--- src/rtl/seg_pkg.sv ---
// Shared constants, phase type and hex-to-segment decode for the 7-segment scan driver.
package seg_pkg;

    localparam logic [6:0] SEG_OFF = 7'h7F;
    localparam logic [3:0] AN_OFF  = 4'b1111;

    typedef enum logic {
        BLANK,
        SHOW
    } seg_phase_t;

    // Active-low cathodes, bit order {g,f,e,d,c,b,a}.
    function automatic logic [6:0] hex_to_seg(input logic [3:0] nibble);
        logic [6:0] s;
        case (nibble)
            4'h0: s = 7'h40;
            4'h1: s = 7'h79;
            4'h2: s = 7'h24;
            4'h3: s = 7'h30;
            4'h4: s = 7'h19;
            4'h5: s = 7'h12;
            4'h6: s = 7'h02;
            4'h7: s = 7'h78;
            4'h8: s = 7'h00;
            4'h9: s = 7'h10;
            4'hA: s = 7'h08;
            4'hB: s = 7'h03;
            4'hC: s = 7'h46;
            4'hD: s = 7'h21;
            4'hE: s = 7'h06;
            default: s = 7'h0E;
        endcase
        return s;
    endfunction

endpackage

--- src/rtl/hex_to_seg7.sv ---
// Combinational nibble to active-low 7-segment pattern.
module hex_to_seg7
    import seg_pkg::*;
(
    input  logic [3:0] nibble,
    output logic [6:0] seg
);

    always_comb begin
        seg = hex_to_seg(nibble);
    end

endmodule

--- src/rtl/seg_mux_drv.sv ---
// Four-digit 7-segment scan driver with per-slot dead-time blanking,
// frame-coherent value shadowing and optional leading-zero suppression.
module seg_mux_drv
    import seg_pkg::*;
#(
    parameter int unsigned CLK_HZ    = 100_000_000,
    parameter int unsigned DIGIT_HZ  = 1000,
    parameter int unsigned BLANK_CYC = 1000
) (
    input  logic        clk,
    input  logic        rst,
    input  logic [15:0] value,
    input  logic [3:0]  dp_in,
    input  logic        lz_en,
    output logic [3:0]  an,
    output logic [6:0]  seg,
    output logic        dp,
    output logic        frame_done
);

    localparam int unsigned DIV = CLK_HZ / DIGIT_HZ;
    localparam int unsigned CW  = (DIV > 1) ? $clog2(DIV) : 1;
    localparam logic [CW-1:0] CNT_MAX   = CW'(DIV - 1);
    localparam logic [CW-1:0] BLANK_END = CW'(BLANK_CYC);

    if (!(BLANK_CYC > 0 && BLANK_CYC < DIV)) begin : g_bad_blank
        $error("seg_mux_drv: BLANK_CYC must satisfy 0 < BLANK_CYC < CLK_HZ/DIGIT_HZ");
    end

    logic [CW-1:0] cnt;
    logic [1:0]    idx;
    logic [15:0]   shadow;
    logic [3:0]    dp_in_sh;

    seg_phase_t    phase;
    logic [3:0]    nibble;
    logic [6:0]    dec_seg;
    logic [3:0]    lz_mask;
    logic [3:0]    an_nxt;
    logic [6:0]    seg_nxt;
    logic          dp_nxt;
    logic          fd_nxt;

    hex_to_seg7 u_dec (
        .nibble (nibble),
        .seg    (dec_seg)
    );

    always_comb begin
        nibble = shadow[4*idx +: 4];
        phase  = (cnt < BLANK_END) ? BLANK : SHOW;

        // A digit is a leading zero when it and every nibble above it are zero.
        lz_mask    = '0;
        lz_mask[3] = (shadow[15:12] == 4'h0);
        lz_mask[2] = lz_mask[3] && (shadow[11:8] == 4'h0);
        lz_mask[1] = lz_mask[2] && (shadow[7:4] == 4'h0);

        an_nxt  = AN_OFF;
        seg_nxt = SEG_OFF;
        dp_nxt  = 1'b1;
        fd_nxt  = (idx == 2'd3) && (cnt == CNT_MAX);

        case (phase)
            SHOW: begin
                an_nxt  = ~(4'b0001 << idx);
                seg_nxt = (lz_en && lz_mask[idx]) ? SEG_OFF : dec_seg;
                dp_nxt  = ~dp_in_sh[idx];
            end
            default: begin
                an_nxt  = AN_OFF;
                seg_nxt = SEG_OFF;
                dp_nxt  = 1'b1;
            end
        endcase
    end

    always_ff @(posedge clk) begin
        if (rst) begin
            cnt        <= '0;
            idx        <= '0;
            shadow     <= '0;
            dp_in_sh   <= '0;
            an         <= AN_OFF;
            seg        <= SEG_OFF;
            dp         <= 1'b1;
            frame_done <= 1'b0;
        end else begin
            if (cnt == CNT_MAX) begin
                cnt <= '0;
                idx <= idx + 2'd1;
            end else begin
                cnt <= cnt + CW'(1);
            end
            if (idx == 2'd0 && cnt == '0) begin
                shadow   <= value;
                dp_in_sh <= dp_in;
            end
            an         <= an_nxt;
            seg        <= seg_nxt;
            dp         <= dp_nxt;
            frame_done <= fd_nxt;
        end
    end

endmodule

--- config.mk ---
export PLATFORM = asap7
export DESIGN_NAME = seg_mux_drv
export DESIGN_NICKNAME = d
export VERILOG_FILES = /design/src/rtl/seg_pkg.sv /design/src/rtl/hex_to_seg7.sv /design/src/rtl/seg_mux_drv.sv
export SDC_FILE = /design/constraint.sdc
export NUM_CORES = 1
export LEC_CHECK = 0
export BUFFER_PORTS_ARGS = -buffer_cell BUFx3_ASAP7_75t_R
export CORE_AREA = 1 1 9.4 9.6
export CORNER = BC
export CTS_CLUSTER_SIZE = 12
export DETAILED_ROUTE_END_ITERATION = 7
export DIE_AREA = 0 0 10.4 10.6
export PLACE_DENSITY = 0.82
export SYNTH_ARGS = -nofsm -noshare
export SYNTH_HDL_FRONTEND = slang
export SYNTH_HIERARCHICAL = 1
export SYNTH_MINIMUM_KEEP_SIZE = 0
export SYNTH_SLANG_ARGS = --single-unit
--- constraint.sdc ---
# times in ps, capacitances in fF
create_clock -name clk -period 270 [get_ports clk]
set_input_delay 13.5 -clock clk [delete_from_list [all_inputs] [get_ports clk]]
set_output_delay 13.5 -clock clk [all_outputs]
set_load 0.5 [all_outputs]
==> results of run 1 <==
state kept, by name, summed over array words and instances (netlist names):
name and cells:
an 4, frame_done 1, shadow 16, seg 7
idx 2, cnt 17, dp_in_sh 4, dp 1
cell type report:
class,instances,area share (%)
clock buffer,5,0.8072
tap,62,4.004
clock inverter,1,0.1614
inverter,49,5.166
sequential,52,33.58
multi-input combinational,186,45.50
timing repair buffer,57,10.78
routing by layer:
layer  routed length (um)  share of wire [%]
M3                    337                 52
M4                     31                4.8
M2                    246                 38
M6                      0                  0
M7                      0                  0
M5                     28                4.3
cell families (layout without fill, tap and decap cells):
group	count (synthesis)	in the layout	synth area share [%]
AOI/OAI and AO/OA	59	59	19.64
xor gates and xnor gates	4	4	1.606
adders and majority gates	1	1	0.3285
buffers and inverters	70	112	10.62
DFF	52	52	37.96
and+or+nand+nor	122	122	29.85
final timing paths:
check	start	end	slack, ps	cells after the start
worst max register to register	idx[0]$_SDFFE_PP0P_	seg[6]$_SDFF_PP1_	33	9
worst min-delay path	value[13]	shadow[13]$_SDFFE_PP0P_	0.9	4
worst min register to register	shadow[0]$_SDFFE_PP0P_	shadow[0]$_SDFFE_PP0P_	42	1
worst max-delay path	idx[0]$_SDFFE_PP0P_	seg[6]$_SDFF_PP1_	33	9
worst max-delay path, cell delays in order (launching register included):
cell	delay [ps]
DFFHQNx1	58
BUFx6f	25
NAND2x1	7
OA211x2	25
AO21x1	39
INVx5	13
AND3x1	23
AO21x1	14
AO21x2	15
OR3x1	10
Yosys cell counts, drive strengths merged:
cell type  count  area share, %
MAJ            1           0.33
NOR2           4           0.88
AOI211        20            8.8
OAI21         11            3.2
AND2          12            3.5
XOR2           4            1.6
NAND2         14            3.1
OA21           4            1.0
NOR3           1           0.40
OR4            8            2.1
AND5           2           0.58
NAND3          1           0.40
BUF           21            4.8
OR3           23            5.1
OR2            6            1.3
AO22           1           0.33
DFFHQN        52             38
AOI21          1           0.29
OR5            2           0.58
AO21          14            3.1
AND3          22            5.0
AO221          1           0.36
INV           49            5.8
OA31           2            1.1
AND4          27            6.9
OA211          5            1.5
per-stage QoR:
step | cell area, um^2 | instances | total power [mW]
after global routing | 45.15 | 412 | 0.5800
after global placement | 43.55 | 390 | 0.4529
after floorplan | 39.95 | 308 | 0.4415
after detailed placement | 43.55 | 390 | 0.4538
final | 45.15 | 412 | 0.5654
after CTS | 44.94 | 409 | 0.5646
timing repair:
item	4_1_cts	5_1_grt
resized for setup	0	0
hold buffers	13	3
hold endpoints to repair	20	3
power by group through the flow:
stage | logic (mW) | registers (mW) | clock network (mW)
after global routing | 0.128 | 0.327 | 0.125
after global placement | 0.116 | 0.337 | 0
after detailed placement | 0.117 | 0.337 | 0
final | 0.123 | 0.326 | 0.116
after CTS | 0.122 | 0.326 | 0.117
after floorplan | 0.107 | 0.334 | 0
==> impl_metrics.tcl, run 1 <==
set metrics [dict create \
    crit_fanout 17 \
    maxSlewHeadroom_pct 73.66 \
    outcome "complete, no violations" \
    fin_nets 374 \
    grt_max_degree 24 \
    area_delta_synth_final_pct 13.03 \
    synth_seq_area_share_pct 37.96 \
    finalHoldViolCount 0 \
    ios 36 \
    start_util_pct 57.02 \
    gr-usage-m2_pct 14.80 \
    cts_setup_buffers 0 \
    grtUsagem4_pct 2.032 \
    skew_ps 4.048 \
    final_common_cell "DFFHQNx1" \
    clock_path_buffers 2 \
    die_h_um 10.60 \
    cp.required_ps 305 \
    synth_nets 331 \
    maxCapViolCount 0 \
    wirelength_um 644 \
    crit_path_end_kind "flip-flop" \
    critPathArrivalTime_ps 272 \
    nFillCells 377 \
    busiest_layer "M3" \
    ys_ff_latch 52 \
    rows 31 \
    setup_tns_ps 0 \
    layout_min_cycle_time_ps 237.2 \
    fmax_mhz 4217 \
    maxSlewViolCount 0 \
    num_vias 2754 \
    regArea_um2 15.16 \
    synth_cells 308 \
    cts_tree "built" \
    p_int_uw 399.7 \
    overflow 0 \
    drt-initial-drc-count 60 \
    place_congestion 0.5772 \
    port_buffers 35 \
    n_antenna_cell 0 \
    route.antenna.remaining_nets 0 \
    layout-drive-gt1-share_pct 31.71 \
    drc 0 \
    grt_usage_pct 7.372 \
    clkPwrFrac_pct 20.6 \
    fin_ws_ps 32.84 \
    cp-start-kind "flip-flop" \
    ys_types 37 \
    wl_per_cell_um 1.563 \
    power_frac_seq_pct 57.7 \
    path_class "reg -> reg" \
    syn-cell-area_um2 39.95 \
    p_leak_nw 28.30 \
    multi_input_area_um2 20.54 \
    ir_worst_vdd_uv 3099 \
    numCtsBuffers 5 \
    grt_pass1_vias 2560 \
    grt_pass1_wl_um 1084 \
    setup_violations 0 \
    fin_util_pct 64.45 \
    min_period_over_period_pct 87.84 \
    dieArea_um2 110.2 \
    pre_cts_slack_ps 31.95 \
    pwr-share-comb_pct 21.7 \
    htree_levels 2 \
    timing.hold.ws_ps 0.9066 \
    hpwl_um 469.3 \
    syn_avg_cell_area_um2 0.1297 \
    hp-class "in -> reg" \
    m3_usage_pct 16.13 \
    rsz0062_at_grt "no" \
    chipWidth_um 10.40 \
    swShare_pct 29.31 \
    root_buffer "BUFx2" \
    clkLatencyLatePin_ps 42 \
    coreArea_um2 70.06 \
    worst_pin_slew_ps 84.28 \
    clock-sinks 52 \
    yosysWarnings 33 \
    p_switching_uw 165.7 \
    mostFrequentLayoutCells "52 x DFFHQNx1, 45 x INVx1, 39 x BUFx3" \
    drtPass1Iterations 3 \
    clk_pin_slew_ps 32 \
    via_per_inst 6.684 \
    powerDensity_nw_per_um2 12520 \
]
Note: power is estimated with default switching activity, not from simulation.
==> run 2, diff against run 1 <==
--- a/config.mk
+++ b/config.mk
@@ -6,12 +6,13 @@
 export NUM_CORES = 1
 export LEC_CHECK = 0
 export BUFFER_PORTS_ARGS = -buffer_cell BUFx3_ASAP7_75t_R
-export CORE_AREA = 1 1 9.4 9.6
+export CORE_AREA = 1 1 9.3 9.5
 export CORNER = BC
+export CTS_BUF_LIST = BUFx8_ASAP7_75t_R
 export CTS_CLUSTER_SIZE = 12
 export DETAILED_ROUTE_END_ITERATION = 7
-export DIE_AREA = 0 0 10.4 10.6
-export PLACE_DENSITY = 0.82
+export DIE_AREA = 0 0 10.3 10.5
+export PLACE_DENSITY = 0.84
 export SYNTH_ARGS = -nofsm -noshare
 export SYNTH_HDL_FRONTEND = slang
 export SYNTH_HIERARCHICAL = 1
==> constraint.sdc (replaced) <==
# times in ps, capacitances in fF
create_clock -name clk -period 270 [get_ports clk]
set_input_delay 13.5 -clock clk [delete_from_list [all_inputs] [get_ports clk]]
set_output_delay 13.5 -clock clk [all_outputs]
set_load 5 [all_outputs]
==> impl_metrics.tcl, run 2 (synthesis gave the netlist of run 1 again) <==
set metrics [dict create \
    cts_resized 0 \
    maxCapViolCount 0 \
    port_buffers 35 \
    setup_tns_ps 0 \
    powerDensity_nw_per_um2 14080 \
    post_dp_cell_area_um2 43.58 \
    chipWidth_um 10.30 \
    area_delta_synth_final_pct 11.72 \
    place_congestion 0.5726 \
    dieArea_um2 108.2 \
    drtPass1Iterations 4 \
    critPathArrivalTime_ps 269 \
    worst_pin_slew_ps 75.53 \
    largestRegisters "cnt: 17 flops, shadow: 16 flops, seg: 7 flops" \
    fmax_mhz 4299 \
    num_vias 2704 \
    ir_worst_vdd_uv 4703 \
    start_util_pct 57.77 \
    drc 0 \
    stdcell_area_um2 44.63 \
    min_period_over_period_pct 86.16 \
    pre_cts_slack_ps 33.88 \
    clk_pin_slew_ps 14 \
    maxSlewViolCount 0 \
    drt-initial-drc-count 63 \
    outcome "complete, no violations" \
    hp-class "in -> reg" \
    grt_max_degree 24 \
    largest_register_ffs 17 \
    m2_length_um 280 \
    fin_ws_ps 37.37 \
    mostFrequentLayoutCells "52 x DFFHQNx1, 46 x INVx1, 41 x BUFx3" \
    coreArea_um2 69.15 \
    regMostFlops "cnt" \
    dr_wl_m4_um 45 \
    n_antenna_cell 0 \
    htree_levels 2 \
    overflow 0 \
    root_buffer "BUFx8" \
    cp.required_ps 306 \
    cts_setup_buffers 0 \
    crit_fanout 23 \
    rows 31 \
    p_leak_nw 28.19 \
    final_common_cell "DFFHQNx1" \
    via_per_inst 6.777 \
    crit_path_end_kind "flip-flop" \
    route.m3.wl_um 306 \
    hold_buffers 0 \
    wl_per_cell_um 1.624 \
    layout-drive-gt1-share_pct 28.78 \
    grt_pass1_vias 2494 \
    grt_usage_pct 7.600 \
    layout_min_cycle_time_ps 232.6 \
    cts_tree "built" \
    fin_nets 359 \
    rsz0062_at_grt "no" \
    hpwl_um 480.5 \
    maxSlewHeadroom_pct 76.40 \
    die_h_um 10.50 \
    skew_ps 3.153 \
    clkLatencyLatePin_ps 38 \
    numCtsBuffers 5 \
    grt_pass1_wl_um 1112 \
    ios 36 \
    cp-start-kind "flip-flop" \
    path_class "reg -> reg" \
    clock_path_buffers 2 \
    finalHoldViolCount 0 \
    clock-sinks 52 \
    wirelength_um 648 \
    setup_violations 0 \
    route.antenna.remaining_nets 0 \
]
[run 2: changes by cell type in the layout (fill, tap and decap cells not counted)]
cell and delta:
BUFx2 -21, BUFx8 +5, BUFx3 +2, BUFx6f -1
INVx1 +1, INVx2 +1
[run 2: worst paths after layout]
check                            from                        to  slack (ps)  cells after the start
max               idx[0]$_SDFFE_PP0P_         seg[3]$_SDFF_PP1_          37                      9
min                               rst  dp_in_sh[2]$_SDFFE_PP0P_           3                      2
max reg2reg       idx[0]$_SDFFE_PP0P_         seg[3]$_SDFF_PP1_          37                      9
min reg2reg  dp_in_sh[1]$_SDFFE_PP0P_  dp_in_sh[1]$_SDFFE_PP0P_          42                      1
[run 2: metrics by stage]
step           utilization, %  hold slack, ps  power, mW  instances
6_report                64.54           2.782     0.6282        399
5_1_grt                 64.54           3.586     0.6431        399
4_1_cts                 64.54           2.404     0.6287        399
3_5_place_dp            63.02           40.14     0.4533        391
3_3_place_gp            63.02           40.58     0.4523        391
2_1_floorplan               -           21.01     0.4415        308
[run 2: cell type report]
| cell class | count | area (um^2) |
|---|---|---|
| clock inverter | 3 | 0.1750 |
| fill | 372 | 24.52 |
| inverter | 49 | 2.333 |
| clock buffer | 5 | 0.8748 |
| tap | 62 | 1.808 |
| multi-input combinational | 186 | 20.54 |
| sequential | 52 | 15.16 |
| timing repair buffer | 42 | 3.732 |
[run 2: report_power, final]
group	internal, mW	total [mW]	switching (mW)
logic	0.0580	0.118	0.0602
clock network	0.0883	0.183	0.0947
registers	0.312	0.327	0.0153
total	0.458	0.628	0.170
[run 2: critical path: stages (launching register included)]
cell,delay [ps]
DFFHQNx1,39
BUFx6f,22
INVx1,29
OAI21x1,14
AO21x1,43
INVx8,11
AND4x1,14
OR2x2,16
OR3x2,22
OR3x1,19
[run 2: routing by layer]
layer	GRT usage, %	vias up	part of all wire (%)
M7	0	-	0
M6	0	0	0
M5	2.106	0	2.3
M4	1.874	23	6.9
M3	15.12	139	47
M2	17.75	1414	43
M1	-	1128	-
==> run 3, diff against run 2 <==
--- a/config.mk
+++ b/config.mk
@@ -6,15 +6,13 @@
 export NUM_CORES = 1
 export LEC_CHECK = 0
 export BUFFER_PORTS_ARGS = -buffer_cell BUFx3_ASAP7_75t_R
-export CORE_AREA = 1 1 9.3 9.5
+export CORE_AREA = 1 1 8.9 9.1
 export CORNER = BC
 export CTS_BUF_LIST = BUFx8_ASAP7_75t_R
 export CTS_CLUSTER_SIZE = 12
 export DETAILED_ROUTE_END_ITERATION = 7
-export DIE_AREA = 0 0 10.3 10.5
+export DIE_AREA = 0 0 9.9 10.1
 export PLACE_DENSITY = 0.84
 export SYNTH_ARGS = -nofsm -noshare
 export SYNTH_HDL_FRONTEND = slang
-export SYNTH_HIERARCHICAL = 1
-export SYNTH_MINIMUM_KEEP_SIZE = 0
 export SYNTH_SLANG_ARGS = --single-unit
==> constraint.sdc (replaced) <==
# times in ps, capacitances in fF
create_clock -name clk -period 270 [get_ports clk]
set_input_delay 27 -clock clk [delete_from_list [all_inputs] [get_ports clk]]
set_output_delay 27 -clock clk [all_outputs]
set_load 5 [all_outputs]
==> impl_metrics.tcl, run 3 <==
set metrics [dict create \
    fin_ws_ps 45.67 \
    synthTopCellsByArea "DFFHQNx1 42%, NAND2x1 8.2%, OA211x2 7.1%" \
    setup_violations 0 \
    final_common_cell "DFFHQNx1" \
    cp.required_ps 300 \
    ys_ff_latch 52 \
    grt_usage_pct 6.780 \
    cp-start-kind "flip-flop" \
    ys_types 34 \
    die_h_um 10.10 \
    grt_pass1_vias 2127 \
    place_congestion 0.5758 \
    dr_wl_m4_um 50 \
    via_per_inst 6.801 \
    finalHoldViolCount 0 \
    largest_register_ffs 17 \
    synth_seq_area_share_pct 41.90 \
    p_switching_uw 154.6 \
    cpPeakStageDelay_ps 53 \
    coreArea_um2 61.31 \
    powerDensity_nw_per_um2 14920 \
    skew_ps 3.243 \
    clkPwrFrac_pct 28.7 \
    clock-sinks 52 \
    grt_pass1_wl_um 903 \
    post_dp_cell_area_um2 40.20 \
    wl_per_cell_um 1.559 \
    p_leak_nw 26.82 \
    area_delta_synth_final_pct 13.70 \
    yosysTopAreaCell "DFFHQNx1" \
    clkLatencyLatePin_ps 38 \
    min_period_over_period_pct 83.08 \
    clk_pin_slew_ps 17 \
    synth_nets 280 \
    fin_nets 313 \
    n_antenna_cell 0 \
    power_frac_seq_pct 53.4 \
    cts_setup_buffers 0 \
    numCtsBuffers 5 \
    maxCapViolCount 0 \
    hold_buffers 0 \
    path_class "reg -> reg" \
    timing.hold.ws_ps 6.178 \
    route.antenna.remaining_nets 0 \
    hpwl_um 407.4 \
    yosysMostFrequentCell "DFFHQNx1" \
    cts_tree "built" \
    drt-initial-drc-count 56 \
    synthArstFlopShare_pct 0 \
    num_vias 2360 \
    pre_cts_slack_ps 44.32 \
    critPathArrivalTime_ps 254 \
    hp-class "in -> reg" \
    root_buffer "BUFx8" \
    ys.flop_type "DFFHQNx1" \
    syn_avg_cell_area_um2 0.1408 \
    fmax_mhz 4458 \
    regMostFlops "cnt" \
    syn-cell-area_um2 36.19 \
    grt_max_degree 41 \
    worst_pin_slew_ps 100.5 \
    m2_length_um 227 \
    critPathSlowestCell "OR5x1" \
    outcome "complete, no violations" \
    dieArea_um2 99.99 \
    drtPass1Iterations 4 \
    synth_common_cells "52 x DFFHQNx1, 34 x NAND2x1, 22 x OA211x2" \
    maxSlewHeadroom_pct 68.58 \
    chipWidth_um 9.900 \
    wirelength_um 541 \
    largestRegisters "cnt: 17 flops, shadow: 16 flops, seg: 7 flops" \
    ir_worst_vdd_uv 3672 \
    synth_cells 257 \
    port_buffers 35 \
    cts_resized 0 \
    rsz0062_at_grt "no" \
    fin_util_pct 67.11 \
    layout-drive-gt1-share_pct 40.14 \
    clock_path_buffers 2 \
    mostFrequentLayoutCells "52 x DFFHQNx1, 37 x BUFx3, 34 x NAND2x1" \
    route.m3.wl_um 245 \
    yosysTopAreaCellShare_pct 41.90 \
    start_util_pct 59.03 \
    yosysWarnings 1 \
    pwr-share-comb_pct 18.0 \
    crit_chain "OR5x1, OR3x2, OR4x1, XOR2x2, AND2x4" \
    crit_path_end_kind "flip-flop" \
    setup_tns_ps 0 \
    p_int_uw 459.0 \
    stdcell_area_um2 41.14 \
    overflow 0 \
    layout_min_cycle_time_ps 224.3 \
    ios 36 \
    swShare_pct 25.20 \
    rows 29 \
    crit_fanout 9 \
    drc 0 \
    maxSlewViolCount 0 \
    htree_levels 2 \
]
[run 3: cell families after synthesis]
logic type | after synthesis | synth area share [%]
XOR/XNOR | 6 | 2.659
adder cells (fa/ha/maj) | 1 | 0.3626
buffers and inverters | 30 | 5.157
flip-flops | 52 | 41.90
AO/OA/AOI/OAI | 57 | 21.43
AND/OR/NAND/NOR | 111 | 28.49
[run 3: per-layer routing]
layer | share of wire, % | track usage [%]
M6 | 0 | 0
M4 | 9.2 | 3.082
M5 | 3.3 | 2.157
M2 | 42 | 15.63
M7 | 0 | 0
M3 | 45 | 12.44
[run 3: through the flow]
step / std cells / power, mW
after floorplan: 257 / 0.4305
after global placement: 341 / 0.4454
after detailed placement: 341 / 0.4470
after CTS: 347 / 0.6165
after global routing: 347 / 0.6277
final: 347 / 0.6137
[run 3: power by group through the flow]
stage	clock (mW)	combinational, mW	sequential, mW
6_report	0.176	0.110	0.328
5_1_grt	0.184	0.115	0.329
4_1_cts	0.178	0.110	0.328
3_5_place_dp	0	0.109	0.338
3_3_place_gp	0	0.108	0.337
2_1_floorplan	0	0.0950	0.335
[run 3: path summary, 6_finish.rpt]
path	depth (start not counted)	slack, ps	startpoint	end
setup reg to reg	5	46	cnt[0]$_SDFF_PP0_	cnt[16]$_SDFF_PP0_
hold reg to reg	2	49	cnt[4]$_SDFF_PP0_	cnt[4]$_SDFF_PP0_
hold / removal	2	6	dp_in[0]	dp_in_sh[0]$_SDFFE_PP0P_
setup / recovery	5	46	cnt[0]$_SDFF_PP0_	cnt[16]$_SDFF_PP0_
[run 3: worst max-delay path, delay by kind of cell (launching register included)]
kind	cells	cell delay, ps
AND/OR/NAND/NOR	4	137
flip-flops	1	51
XOR/XNOR	1	27
[run 3: cell type report]
cell class	instances	area, um^2
fillers	305	20.16
multi-input cells	175	19.16
flip-flops and latches	52	15.16
repair buffers	38	3.383
well taps	58	1.691
clock buffers	5	0.8748
inverters	18	0.8019
clock inverters	1	0.07290
